<file path="src/rtl/dmem_lsu_if.sv">
// rtl/dmem_lsu_if.sv - CPU request/response and data_mem port bundle for the LSU
interface dmem_lsu_if;
  logic        req_valid_i;
  logic        req_ready_o;
  logic        req_we_i;
  logic [1:0]  req_size_i;
  logic        req_unsigned_i;
  logic [31:0] req_addr_i;
  logic [31:0] req_wdata_i;
  logic        resp_valid_o;
  logic [31:0] resp_rdata_o;
  logic        resp_err_o;
  logic [31:0] addr_dmem_ram_o;
  logic [31:0] wr_data_dmem_ram_o;
  logic        wr_en_dmem_ram_o;
  logic [31:0] read_data_dmem_ram_i;

  modport slave (
    input  req_valid_i, req_we_i, req_size_i, req_unsigned_i, req_addr_i, req_wdata_i,
    input  read_data_dmem_ram_i,
    output req_ready_o, resp_valid_o, resp_rdata_o, resp_err_o,
    output addr_dmem_ram_o, wr_data_dmem_ram_o, wr_en_dmem_ram_o
  );

  modport master (
    output req_valid_i, req_we_i, req_size_i, req_unsigned_i, req_addr_i, req_wdata_i,
    output read_data_dmem_ram_i,
    input  req_ready_o, resp_valid_o, resp_rdata_o, resp_err_o,
    input  addr_dmem_ram_o, wr_data_dmem_ram_o, wr_en_dmem_ram_o
  );
endinterface

</file>
<file path="src/rtl/dmem_lsu.sv">
// rtl/dmem_lsu.sv - byte/half/word load-store unit with read-modify-write sub-word stores
module dmem_lsu #(
  parameter int unsigned MEM_WORDS = 1024
) (
  input logic       clk,
  input logic       rst_n,
  dmem_lsu_if.slave bus
);

  localparam logic [2:0] S_IDLE  = 3'd0;
  localparam logic [2:0] S_LOAD  = 3'd1;
  localparam logic [2:0] S_MERGE = 3'd2;
  localparam logic [2:0] S_WRITE = 3'd3;
  localparam logic [2:0] S_RESP  = 3'd4;

  logic [2:0]  state;
  logic [31:0] addr_q;
  logic [31:0] wdata_q;
  logic [31:0] data_q;
  logic [1:0]  size_q;
  logic        we_q;
  logic        uns_q;
  logic        err_q;

  logic        accept;
  logic        req_err;
  logic [31:0] req_widx;
  logic [7:0]  byte_lane;
  logic [15:0] half_lane;
  logic [31:0] load_val;
  logic [31:0] lane_mask;
  logic [31:0] lane_ins;
  logic [31:0] merged;
  logic [4:0]  lane_shift;

  assign accept   = bus.req_valid_i && (state == S_IDLE);
  assign req_widx = {2'b00, bus.req_addr_i[31:2]};

  always_comb begin
    req_err = 1'b0;
    if (bus.req_size_i == 2'd3)
      req_err = 1'b1;
    else if (bus.req_size_i == 2'd1 && bus.req_addr_i[0])
      req_err = 1'b1;
    else if (bus.req_size_i == 2'd2 && bus.req_addr_i[1:0] != 2'b00)
      req_err = 1'b1;
    else if (req_widx >= MEM_WORDS)
      req_err = 1'b1;
  end

  // Little-endian lane selection from the combinational read word.
  always_comb begin
    byte_lane = 8'h00;
    case (addr_q[1:0])
      2'd0: byte_lane = bus.read_data_dmem_ram_i[7:0];
      2'd1: byte_lane = bus.read_data_dmem_ram_i[15:8];
      2'd2: byte_lane = bus.read_data_dmem_ram_i[23:16];
      default: byte_lane = bus.read_data_dmem_ram_i[31:24];
    endcase
  end

  assign half_lane = addr_q[1] ? bus.read_data_dmem_ram_i[31:16] : bus.read_data_dmem_ram_i[15:0];

  always_comb begin
    load_val = bus.read_data_dmem_ram_i;
    case (size_q)
      2'd0: load_val = {{24{~uns_q & byte_lane[7]}}, byte_lane};
      2'd1: load_val = {{16{~uns_q & half_lane[15]}}, half_lane};
      default: load_val = bus.read_data_dmem_ram_i;
    endcase
  end

  assign lane_shift = {addr_q[1:0], 3'b000};
  assign lane_mask  = ((size_q == 2'd0) ? 32'h0000_00FF : 32'h0000_FFFF) << lane_shift;
  assign lane_ins   = (wdata_q << lane_shift) & lane_mask;
  assign merged     = (bus.read_data_dmem_ram_i & ~lane_mask) | lane_ins;

  always_ff @(posedge clk or negedge rst_n) begin
    if (!rst_n) begin
      state   <= S_IDLE;
      addr_q  <= 32'h0;
      wdata_q <= 32'h0;
      data_q  <= 32'h0;
      size_q  <= 2'd0;
      we_q    <= 1'b0;
      uns_q   <= 1'b0;
      err_q   <= 1'b0;
    end else begin
      case (state)
        S_IDLE: begin
          if (accept) begin
            addr_q  <= bus.req_addr_i;
            wdata_q <= bus.req_wdata_i;
            size_q  <= bus.req_size_i;
            we_q    <= bus.req_we_i;
            uns_q   <= bus.req_unsigned_i;
            data_q  <= 32'h0;
            err_q   <= req_err;
            if (req_err)
              state <= S_RESP;
            else if (!bus.req_we_i)
              state <= S_LOAD;
            else if (bus.req_size_i == 2'd2)
              state <= S_WRITE;
            else
              state <= S_MERGE;
          end
        end
        S_LOAD: begin
          data_q <= load_val;
          state  <= S_RESP;
        end
        S_MERGE: begin
          data_q <= merged;
          state  <= S_WRITE;
        end
        S_WRITE: begin
          // Store responses carry no data, so drop the merged word here.
          data_q <= 32'h0;
          state  <= S_RESP;
        end
        S_RESP: begin
          err_q <= 1'b0;
          state <= S_IDLE;
        end
        default: state <= S_IDLE;
      endcase
    end
  end

  assign bus.req_ready_o        = (state == S_IDLE);
  assign bus.addr_dmem_ram_o    = (state != S_IDLE) ? {2'b00, addr_q[31:2]} : 32'h0;
  assign bus.wr_en_dmem_ram_o   = (state == S_WRITE);
  assign bus.wr_data_dmem_ram_o = (state != S_WRITE) ? 32'h0 :
                                  (size_q == 2'd2) ? wdata_q : data_q;
  assign bus.resp_valid_o       = (state == S_RESP);
  assign bus.resp_rdata_o       = (state == S_RESP) ? data_q : 32'h0;
  assign bus.resp_err_o         = (state == S_RESP) && err_q;

  logic unused_we;
  assign unused_we = we_q;

endmodule

</file>
<file path="src/flat_wrapper.sv">
// flat-port wrapper written by rule: the top's interface ports become plain ports
module dmem_lsu_flat 
#(
  parameter int unsigned MEM_WORDS = 1024
)
  (clk, rst_n, bus_req_valid_i, bus_req_we_i, bus_req_size_i, bus_req_unsigned_i, bus_req_addr_i, bus_req_wdata_i, bus_read_data_dmem_ram_i, bus_req_ready_o, bus_resp_valid_o, bus_resp_rdata_o, bus_resp_err_o, bus_addr_dmem_ram_o, bus_wr_data_dmem_ram_o, bus_wr_en_dmem_ram_o);
  dmem_lsu_if bus_i ();
  input logic clk;
  input logic rst_n;
  input wire logic [$bits(bus_i.req_valid_i)-1:0] bus_req_valid_i;
  input wire logic [$bits(bus_i.req_we_i)-1:0] bus_req_we_i;
  input wire logic [$bits(bus_i.req_size_i)-1:0] bus_req_size_i;
  input wire logic [$bits(bus_i.req_unsigned_i)-1:0] bus_req_unsigned_i;
  input wire logic [$bits(bus_i.req_addr_i)-1:0] bus_req_addr_i;
  input wire logic [$bits(bus_i.req_wdata_i)-1:0] bus_req_wdata_i;
  input wire logic [$bits(bus_i.read_data_dmem_ram_i)-1:0] bus_read_data_dmem_ram_i;
  output wire logic [$bits(bus_i.req_ready_o)-1:0] bus_req_ready_o;
  output wire logic [$bits(bus_i.resp_valid_o)-1:0] bus_resp_valid_o;
  output wire logic [$bits(bus_i.resp_rdata_o)-1:0] bus_resp_rdata_o;
  output wire logic [$bits(bus_i.resp_err_o)-1:0] bus_resp_err_o;
  output wire logic [$bits(bus_i.addr_dmem_ram_o)-1:0] bus_addr_dmem_ram_o;
  output wire logic [$bits(bus_i.wr_data_dmem_ram_o)-1:0] bus_wr_data_dmem_ram_o;
  output wire logic [$bits(bus_i.wr_en_dmem_ram_o)-1:0] bus_wr_en_dmem_ram_o;
  assign bus_i.req_valid_i = bus_req_valid_i;
  assign bus_i.req_we_i = bus_req_we_i;
  assign bus_i.req_size_i = bus_req_size_i;
  assign bus_i.req_unsigned_i = bus_req_unsigned_i;
  assign bus_i.req_addr_i = bus_req_addr_i;
  assign bus_i.req_wdata_i = bus_req_wdata_i;
  assign bus_i.read_data_dmem_ram_i = bus_read_data_dmem_ram_i;
  assign bus_req_ready_o = bus_i.req_ready_o;
  assign bus_resp_valid_o = bus_i.resp_valid_o;
  assign bus_resp_rdata_o = bus_i.resp_rdata_o;
  assign bus_resp_err_o = bus_i.resp_err_o;
  assign bus_addr_dmem_ram_o = bus_i.addr_dmem_ram_o;
  assign bus_wr_data_dmem_ram_o = bus_i.wr_data_dmem_ram_o;
  assign bus_wr_en_dmem_ram_o = bus_i.wr_en_dmem_ram_o;
  dmem_lsu #(.MEM_WORDS(MEM_WORDS)) u_core (.clk(clk), .rst_n(rst_n), .bus(bus_i));
endmodule
</file>
<file path="config.mk">
export PLATFORM = ihp-sg13g2
export DESIGN_NAME = dmem_lsu_flat
export DESIGN_NICKNAME = d
export VERILOG_FILES = /design/src/rtl/dmem_lsu_if.sv /design/src/rtl/dmem_lsu.sv /design/src/flat_wrapper.sv
export SDC_FILE = /design/constraint.sdc
export NUM_CORES = 1
export LEC_CHECK = 0
export BUFFER_PORTS_ARGS = -buffer_cell sg13g2_buf_2
export CAP_MARGIN = 25
export CORE_ASPECT_RATIO = 1.25
export CORE_MARGIN = 20
export CORE_UTILIZATION = 30
export CTS_BUF_LIST = sg13g2_buf_8
export DETAILED_ROUTE_END_ITERATION = 10
export GPL_ROUTABILITY_DRIVEN = 0
export PLACE_DENSITY_LB_ADDON = 0.2
export SLEW_MARGIN = 30
export SYNTH_ARGS = -nofsm -noshare
export SYNTH_HDL_FRONTEND = slang
export SYNTH_SLANG_ARGS = --single-unit
</file>
<file path="constraint.sdc">
create_clock -name clk -period 1.3 [get_ports clk]
set_input_delay 0.26 -clock clk [delete_from_list [all_inputs] [get_ports clk]]
set_output_delay 0.26 -clock clk [all_outputs]
set_load 0.1 [all_outputs]
</file>
==> results of run 1 <==
[area by class of cell]
| cell class | instances | area share [%] |
|---|---|---|
| tie cells | 2 | 0.0778 |
| multi-input cells | 461 | 30.6 |
| clock inverters | 9 | 0.262 |
| inverters | 37 | 1.13 |
| flip-flops and latches | 103 | 27.1 |
| repair buffers | 338 | 38.8 |
| clock buffers | 17 | 2.15 |
[cell usage after synthesis, types with 17 or more instances]
library cell | number | area [um^2]
a21oi_1 | 36 | 327
and2_1 | 20 | 181
nor2b_1 | 42 | 381
nor2_1 | 17 | 123
o21ai_1 | 31 | 281
a22oi_1 | 54 | 586
a221oi_1 | 21 | 305
nand2_1 | 79 | 573
inv_1 | 36 | 196
dfrbpq_1 | 103 | 5050
buf_1 | 25 | 181
a21o_1 | 17 | 216
mux2_1 | 87 | 1580
buf_2 | 20 | 181
nor3_1 | 22 | 200
[logic make-up (layout without fill, tap and decap cells)]
| logic type | count (synthesis) | in the layout | synth area share [%] |
|---|---|---|---|
| other cells | 1 | 2 | 0.0664 |
| buf+inv | 93 | 401 | 6.97 |
| simple gates | 214 | 214 | 16.5 |
| flops | 103 | 103 | 46.2 |
| compound gates | 160 | 160 | 15.8 |
| mux | 87 | 87 | 14.4 |
[worst reg2reg max path: stages, from the launching register on]
cell and delay, ns:
dfrbpq_2 0.20, buf_1 0.09, buf_1 0.10, nor2_2 0.15, o21ai_1 0.12, buf_2 0.12
or2_1 0.12, a22oi_1 0.19, a22oi_1 0.10
[power groups by stage]
| stage | combinational [mW] | sequential, mW | clock, mW |
|---|---|---|---|
| 6_report | 2.50 | 4.87 | 1.82 |
| 5_1_grt | 2.63 | 4.90 | 1.97 |
| 4_1_cts | 2.47 | 4.87 | 1.85 |
| 3_5_place_dp | 2.27 | 4.89 | 0 |
| 3_3_place_gp | 2.25 | 4.89 | 0 |
| 2_1_floorplan | 1.38 | 4.81 | 0 |
[sequential cells by signal, summed over array words and instances, names as in the netlist]
name / count
u_core.uns_q: 1
u_core.addr_q: 32
u_core.data_q: 32
u_core.state: 3
u_core.err_q: 1
u_core.size_q: 2
u_core.wdata_q: 32
[routing by layer]
metal | share of wire [%] | up-vias
Metal1 | - | 2994
Metal3 | 47 | 157
Metal5 | 0.0030 | -
Metal4 | 3.5 | 2
Metal2 | 49 | 2704
[per-stage QoR]
stage,setup TNS (ns),instances,hold slack [ns],cell area (um^2)
after floorplan,-3.50,659,0.269,11300
after global placement,-0.00173,912,0.296,17000
after detailed placement,-0.0372,912,0.288,17000
after CTS,-4.13,959,0.191,18500
after global routing,-9.19,967,0.183,18700
final,-2.46,967,0.209,18700
[timing repair]
| action | 4_1_cts | 5_1_grt |
|---|---|---|
| pin swaps | 35 | 18 |
| hold buffers | 0 | 0 |
| setup endpoints to repair | 93 | 129 |
| setup buffers | 22 | 10 |
| endpoints found under the hold margin | 0 | 0 |
| gates resized for setup | 121 | 31 |
[path summary, 6_finish.rpt]
| path | to | slack (ns) | cells past startpoint |
|---|---|---|---|
| setup / recovery | bus_resp_rdata_o[20] | -0.06 | 6 |
| hold reg to reg | u_core.err_q$_DFFE_PN0P_ | 0.30 | 2 |
| hold / removal | u_core.wdata_q[8]$_DFFE_PN0P_ | 0.21 | 2 |
| min in group asynchronous | u_core.addr_q[26]$_DFFE_PN0P_ | 0.31 | 1 |
| setup reg to reg | u_core.data_q[19]$_DFFE_PN0P_ | -0.01 | 8 |
| max in group asynchronous | u_core.addr_q[13]$_DFFE_PN0P_ | 0.64 | 3 |
==> results.yml, run 1 <==
clock_network:
  tritoncts: "built"
  clk_pin_slew_ns: 0.04
  cts-root-buf: "buf_8"
  cts_buffer_depth: 2
  cts_max_level: 4
  insertion_delay_ns: 0.24
  cts.sinks: 103
  cts_buffers: 17
placed_design:
  pre_cts_ws_ns: -0.0372
  dp_hpwl_um: 27100
  portBuffers: 200
timing:
  fin_crit_sh_pct: 104
  tightest_slew_ns: 0.247
  maxSlewViolCount: 0
  setup_viol: 84
  period_needed_ns: 1.36
  fin_skew_ns: 0.0103
  setup_ws_ns: -0.0568
  grt_setup_unrepaired: "true"
  max_freq_mhz: 737
  hold_viol: 0
  slew_headroom_pct: 90.2
  drv_fanout: 1
detailed_routing:
  route.metal4.wl_um: 1150
  drt_iter0_drc: 329
  wl_per_cell_um: 34.0
  ant_nets: 0
  postRouteWirelength_um: 32900
  routed_via_density: 6.06
  drc_errors: 0
  vias: 5857
  firstDrtPassIters: 4
  metal2_length_um: 16200
  route.metal3.wl_um: 15600
grt:
  overflow: 0
  antenna_found_initial: 0
  gr-usage-all-layers_pct: 8.11
  first_global_vias: 6137
  metal2_usage_pct: 19.4
  grt_pass1_wl_um: 47600
  grt_max_degree: 17
  use_metal3_pct: 13.6
  grt.metal4_usage_pct: 0.115
  grt-busiest-layer: "Metal2"
synthesis:
  postSynthAreaPerCell_um2: 16.6
  syn_inst: 658
  synthFlopType: "dfrbpq_1"
  ys_seq_area_share_pct: 46.2
  netlist_area_mm2: 0.0109
  synth_warnings: 1
  synth-seq-cells: 103
  ys_types: 28
critical_path:
  max_stage_delay_ns: 0.19
  cp_common_cell: "buf_16"
  critical-path-top-delay-family: "buffers and inverters"
  startpoint: "u_core.state[0]$_DFFE_PN0P_"
  critPathMaxFanout: 8
  crit_arrival_ns: 1.10
  cp_num_buf_inv: 4
  worstPathCellList: "or2_2 > buf_8 > buf_16 > nor3_2 > buf_2 > buf_16"
  crit_type: "reg2out"
  critPathCaptureType: "primary output"
  cp-start-kind: "flop"
  rr_startpoint: "u_core.size_q[1]$_DFFE_PN0P_"
  cp.required_ns: 1.04
  critical-path-slowest-cell: "dfrbpq_2"
floorplan:
  core_area_mm2: 0.0354
  tapCellCount: 0
  dieArea_mm2: 0.0534
  fp.dieH_um: 253
  die_w_um: 211
  row_count: 55
  initial_utilization_pct: 30.9
  io_pins: 203
power:
  p_sw_mw: 2.24
  ir_worst_vdd_mv: 9.35
  p_seq_share_pct: 53.0
  report.power.total_mw: 9.19
  cellInternalPower_mw: 6.94
  combPwrFrac_pct: 27.2
  swShare_pct: 24.4
  pwr-share-clk_pct: 19.8
  cellLeakagePower_nw: 1280
  power.density_mw_per_mm2: 492
outcome:
  violations: "fanout limit, setup timing"
  status: "finished, violations left"
job:
  cap_violations: 0
final_layout:
  seq_area_mm2: 0.00505
  layout-drive-gt1-share_pct: 46.9
  nets: 1063
  synthToLayoutAreaGrowth_pct: 70.7
  final_util_pct: 52.7
  diodes: 0
  final_common_cell: "buf_2"
  final_cell_mix: "136 x buf_2, 103 x buf_16, 99 x dfrbpq_1"
  fill_cells: 1936
  multi_input_area_mm2: 0.00570
hold_path:
  hold_start: "bus_req_wdata_i[8]"
  hold_class: "in2reg"
Note: power is estimated with default switching activity, not from simulation.
==> run 2: changes to the inputs <==
--- a/config.mk
+++ b/config.mk
@@ -7,6 +7,8 @@
 export LEC_CHECK = 0
 export BUFFER_PORTS_ARGS = -buffer_cell sg13g2_buf_2
 export CAP_MARGIN = 25
+export CELL_PAD_IN_SITES_DETAIL_PLACEMENT = 1
+export CELL_PAD_IN_SITES_GLOBAL_PLACEMENT = 1
 export CORE_ASPECT_RATIO = 1.25
 export CORE_MARGIN = 20
 export CORE_UTILIZATION = 30
==> run 2 against run 1 <==
The flow still finishes with violations (fanout limit, setup timing). Global-route usage is 0.95 points higher. Flip-flop and latch count stayed put. Utilization is 1.3 points higher. First-iteration DRC count is 2.7% lower. Count of clock-buffer cells in the layout stayed put. Power is 2.3% higher. Via count is 4.7% higher. Critical path depth is 1 higher. Combinational power is 8.0% higher. Critical path type unchanged. Critical endpoint is now bus_resp_rdata_o[17].
==> results.yml, run 2 (same netlist as run 1, synthesis figures left out) <==
outcome:
  status: "finished, violations left"
  violations: "fanout limit, setup timing"
detailed_routing:
  route.metal3.wl_um: 16300
  firstDrtPassIters: 4
  drc_errors: 0
  route.metal4.wl_um: 1680
  vias: 6131
  postRouteWirelength_um: 36700
  metal2_length_um: 18700
  ant_nets: 0
  wl_per_cell_um: 37.5
  routed_via_density: 6.26
  drt_iter0_drc: 320
placed_design:
  dp_hpwl_um: 29800
  portBuffers: 200
  place_inst: 915
timing:
  max_freq_mhz: 720
  setup_viol: 92
  setup_ws_ns: -0.0894
  fin_crit_sh_pct: 107
  hold_viol: 0
  slew_headroom_pct: 89.7
  maxSlewViolCount: 0
  grt_setup_unrepaired: "true"
  drv_fanout: 1
  tightest_slew_ns: 0.259
  fin_skew_ns: 0.00592
  period_needed_ns: 1.39
grt:
  grt_max_degree: 17
  gr-usage-all-layers_pct: 9.06
  grt_pass1_wl_um: 53700
  first_global_vias: 6678
  overflow: 0
  antenna_found_initial: 0
floorplan:
  io_pins: 203
  die_w_um: 211
  fp.dieH_um: 253
  tapCellCount: 0
  dieArea_mm2: 0.0534
  core_area_mm2: 0.0354
  row_count: 55
  initial_utilization_pct: 30.9
final_layout:
  layout-drive-gt1-share_pct: 49.7
  final_cells: 980
  final_common_cell: "buf_2"
  synthToLayoutAreaGrowth_pct: 74.8
  reg_top3: "u_core.addr_q (32), u_core.data_q (32), u_core.wdata_q (32)"
  final_cell_mix: "136 x buf_2, 109 x buf_16, 99 x dfrbpq_1"
  diodes: 0
  nets: 1076
critical_path:
  critPathMaxFanout: 8
  crit_type: "reg2out"
  critical-path-slowest-cell: "dfrbpq_2"
  cp-start-kind: "flop"
  critPathCaptureType: "primary output"
  cp.required_ns: 1.04
  critical-path-top-delay-family: "buffers and inverters"
  cp_common_cell: "buf_2"
  worstPathCellList: "or2_1 > buf_2 > buf_8 > buf_1 > nor3_2 > buf_2 > buf_16"
  crit_arrival_ns: 1.13
  max_stage_delay_ns: 0.19
  cp_num_buf_inv: 5
power:
  report.power.total_mw: 9.40
  p_seq_share_pct: 51.9
  p_sw_mw: 2.34
  combPwrFrac_pct: 28.7
  pwr-share-clk_pct: 19.3
  swShare_pct: 24.9
  ir_worst_vdd_mv: 5.94
  cellLeakagePower_nw: 1180
  power.density_mw_per_mm2: 492
  cellInternalPower_mw: 7.05
clock_network:
  cts_max_level: 4
  insertion_delay_ns: 0.24
  cts.sinks: 103
  cts_buffer_depth: 2
  cts-root-buf: "buf_8"
  hold_buffers: 0
  clk_pin_slew_ns: 0.04
  cts_buffers: 17
  tritoncts: "built"
hold_path:
  hold_class: "in2reg"
job:
  cap_violations: 0
run 2: cell types whose count changed in the layout (fill, tap and decap cells not counted), moves of 2 or more:
| cell | before | now |
|---|---|---|
| nand2_2 | 37 | 61 |
| nand2_1 | 43 | 19 |
| buf_16 | 103 | 109 |
| buf_1 | 56 | 61 |
| buf_8 | 50 | 52 |
run 2: worst register-to-register path: cells and delay by family (launching register included):
kind                   cells  stage delay [ns]
AND/OR/NAND/NOR            1             0.08
flip-flops                 1             0.29
AO/OA/AOI/OAI              3             0.44
buffers and inverters      2             0.33
run 2: timing repair:
| item | CTS | global route |
|---|---|---|
| setup endpoints to repair | 98 | 181 |
| resized for setup | 157 | 47 |
| setup buffers | 18 | 22 |
| cloned | 0 | 0 |
| pin swaps | 37 | 26 |
run 2: path summary, 6_finish.rpt:
| path | slack, ns | start | cells after the start | to |
|---|---|---|---|---|
| worst max register to register | 0.04 | u_core.addr_q[0]$_DFFE_PN0P_ | 6 | u_core.data_q[26]$_DFFE_PN0P_ |
| worst min-delay path | 0.22 | bus_req_wdata_i[1] | 2 | u_core.wdata_q[1]$_DFFE_PN0P_ |
| max in group asynchronous | 0.61 | rst_n | 3 | u_core.wdata_q[25]$_DFFE_PN0P_ |
| worst max-delay path | -0.09 | u_core.state[0]$_DFFE_PN0P_ | 7 | bus_resp_rdata_o[17] |
| worst min register to register | 0.32 | u_core.addr_q[2]$_DFFE_PN0P_ | 1 | u_core.addr_q[2]$_DFFE_PN0P_ |
| min in group asynchronous | 0.27 | rst_n | 1 | u_core.addr_q[26]$_DFFE_PN0P_ |
run 2: metal layers:
| layer | global-route usage [%] | share of wire, % |
|---|---|---|
| Metal2 | 22.2 | 51 |
| Metal3 | 14.4 | 44 |
| Metal4 | 0.559 | 4.6 |
| Metal5 | 0 | 0 |
run 2: stage by stage:
stage	setup WS (ns)	TNS, ns	hold slack (ns)	util (%)	cell area, um^2
final	-0.0894	-4.89	0.215	54.0	19100
after CTS	-0.106	-7.03	0.191	52.7	18700
after global placement	-0.00428	-0.00563	0.296	48.4	17100
after detailed placement	-0.0801	-0.187	0.310	48.4	17100
after floorplan	-0.344	-3.50	0.269	-	11300
after global routing	-0.170	-13.01	0.184	54.0	19100
run 2: layout make-up:
type | count | area, um^2
Fill cell | 2172 | 16300
Clock buffer | 17 | 401
Clock inverter | 9 | 49.0
Sequential cell | 103 | 5050
Inverter | 37 | 207
Multi-Input combinational cell | 461 | 5800
Timing Repair Buffer | 351 | 7590
Tie cell | 2 | 14.5
run 2: power groups by stage:
stage | clock network (mW) | registers (mW) | logic [mW]
floorplan | 0 | 4.81 | 1.38
global placement | 0 | 4.88 | 2.28
detailed placement | 0 | 4.90 | 2.34
CTS | 1.84 | 4.88 | 2.58
global route | 1.96 | 4.91 | 2.85
finish | 1.82 | 4.88 | 2.70
==> run 3: changes to the inputs <==
--- a/config.mk
+++ b/config.mk
@@ -11,10 +11,11 @@
 export CELL_PAD_IN_SITES_GLOBAL_PLACEMENT = 1
 export CORE_ASPECT_RATIO = 1.25
 export CORE_MARGIN = 20
-export CORE_UTILIZATION = 30
+export CORE_UTILIZATION = 42
 export CTS_BUF_LIST = sg13g2_buf_8
 export DETAILED_ROUTE_END_ITERATION = 10
 export GPL_ROUTABILITY_DRIVEN = 0
+export GPL_TIMING_DRIVEN = 0
 export PLACE_DENSITY_LB_ADDON = 0.2
 export SLEW_MARGIN = 30
 export SYNTH_ARGS = -nofsm -noshare
==> run 3 against run 2 <==
The run still ends with fanout limit, setup timing unresolved. Flip-flop and latch count unchanged. Critical path depth up 2. Clock power up 3%. Highest routed layer is now Metal5. Utilization up 19 points. Hold slack worse by 0.0041 ns. Sequential power about the same. Power up 2.9%.
==> results.yml, run 3 (same netlist as run 1, synthesis figures left out) <==
grt:
  first_global_vias: 7088
  antenna_found_initial: 0
  grt_max_degree: 17
  overflow: 0
  grt_pass1_wl_um: 60200
  gr-usage-all-layers_pct: 13.7
power:
  swShare_pct: 26.8
  combPwrFrac_pct: 30.1
  cellLeakagePower_nw: 563
  cellInternalPower_mw: 7.08
  p_seq_share_pct: 50.5
  ir_worst_vdd_mv: 6.99
  report.power.total_mw: 9.67
  pwr-share-clk_pct: 19.4
  power.density_mw_per_mm2: 515
  p_sw_mw: 2.59
clock_network:
  cts_max_level: 4
  clk_pin_slew_ns: 0.04
  hold_buffers: 0
  insertion_delay_ns: 0.24
  cts_buffer_depth: 2
  cts_buffers: 17
  cts-root-buf: "buf_8"
  cts.sinks: 103
  tritoncts: "built"
critical_path:
  critPathCaptureType: "primary output"
  critPathMaxFanout: 8
  crit_type: "reg2out"
  r2r-end: "u_core.addr_q[12]$_DFFE_PN0P_"
  max_stage_delay_ns: 0.20
  worstPathCellList: "or2_1 > buf_1 > buf_2 > nor2_2 > buf_2 > buf_8 > buf_16 > nor2b_2 > buf_8"
  cp_num_buf_inv: 6
  cp-start-kind: "flop"
  cp.required_ns: 1.04
  crit_arrival_ns: 1.28
  rr_startpoint: "u_core.state[0]$_DFFE_PN0P_"
  r2r_slack_ns: -0.16
  critical-path-slowest-cell: "dfrbpq_2"
  critical-path-top-delay-family: "buffers and inverters"
  rr_worst_depth: 12
final_layout:
  layout-drive-gt1-share_pct: 48.8
  synthToLayoutAreaGrowth_pct: 71.8
  final_cell_mix: "155 x buf_8, 132 x buf_2, 99 x dfrbpq_1"
  final_common_cell: "buf_8"
  nets: 1114
  fill_cells: 1394
  reg_top3: "u_core.addr_q (32), u_core.data_q (32), u_core.wdata_q (32)"
  postLayoutCellArea_mm2: 0.0188
  diodes: 0
floorplan:
  row_count: 47
  fp.dieH_um: 220
  initial_utilization_pct: 42.7
  core_area_mm2: 0.0256
  tapCellCount: 0
  dieArea_mm2: 0.0406
  io_pins: 203
  die_w_um: 184
detailed_routing:
  postRouteWirelength_um: 46400
  routed_via_density: 7.01
  ant_nets: 0
  drt_iter0_drc: 610
  wl_per_cell_um: 45.6
  vias: 7140
  firstDrtPassIters: 4
  drc_errors: 0
timing:
  grt_setup_unrepaired: "true"
  tightest_slew_ns: 0.365
  fin_skew_ns: 0.00885
  slew_headroom_pct: 85.4
  setup_viol: 196
  maxSlewViolCount: 0
  fin_crit_sh_pct: 119
  period_needed_ns: 1.54
  max_freq_mhz: 648
  hold_viol: 0
  setup_ws_ns: -0.243
  drv_fanout: 1
placed_design:
  portBuffers: 200
  postPlaceCellArea_mm2: 0.0136
  pre_cts_ws_ns: -0.659
  dp_hpwl_um: 29600
outcome:
  violations: "fanout limit, setup timing"
  status: "finished, violations left"
hold_path:
  hold_end: "u_core.wdata_q[12]$_DFFE_PN0P_"
  hold_class: "in2reg"
  hold_path_depth: 2
  hold_start: "bus_req_wdata_i[12]"
job:
  cap_violations: 0
run 3: final cells by class:
cell class                      count  area, um^2  area share [%]
Multi-Input combinational cell    461        5650            30.1
Clock buffer                       17         401            2.13
Inverter                           37         216            1.15
Tie cell                            2        14.5          0.0773
Sequential cell                   103        5050            26.9
Buffer                             46        1050            5.60
Timing Repair Buffer              343        6350            33.8
Clock inverter                      9        49.0           0.261
run 3: power groups by stage:
stage	registers (mW)	clock network, mW	logic, mW
after global placement	4.87	0	1.82
after global routing	4.91	1.99	3.02
final	4.88	1.87	2.91
after detailed placement	4.87	0	1.96
after CTS	4.84	1.82	2.50
after floorplan	4.81	0	1.38
run 3: worst max-delay path by stage:
stage,start,endpoint,slack (ns),cells after the start
detailed placement,u_core.state[1]$_DFFE_PN0P_,bus_resp_rdata_o[8],-0.66,10
floorplan,u_core.state[1]$_DFFE_PN0P_,bus_resp_rdata_o[16],-0.34,4
global placement,rst_n,u_core.wdata_q[30]$_DFFE_PN0P_,-0.49,1
global route,u_core.state[0]$_DFFE_PN0P_,bus_addr_dmem_ram_o[4],-0.34,9
finish,u_core.state[0]$_DFFE_PN0P_,bus_addr_dmem_ram_o[1],-0.24,9
CTS,u_core.state[1]$_DFFE_PN0P_,bus_resp_rdata_o[8],-0.30,10
run 3: repair_timing:
action / CTS / global route
endpoints found under the setup margin: 174 / 198
gates cloned: 0 / 0
setup buffers: 50 / 41
gates resized for setup: 413 / 130
pin swaps: 31 / 36
run 3: metrics by stage:
step	setup TNS, ns	cells	util, %	hold WS (ns)
after global placement	-55.47	859	51.4	0.285
after global routing	-36.57	1018	73.4	0.185
after CTS	-22.64	993	68.7	0.194
after detailed placement	-38.12	920	53.1	0.286
final	-25.09	1018	73.4	0.211
after floorplan	-3.50	659	-	0.269
run 3: per-layer routing:
layer	global-route usage [%]	vias to the layer above	wire length [um]
Metal5	0	-	34
Metal1	-	3107	-
Metal4	2.07	7	4590
Metal2	35.2	3570	23500
Metal3	19.6	456	18300
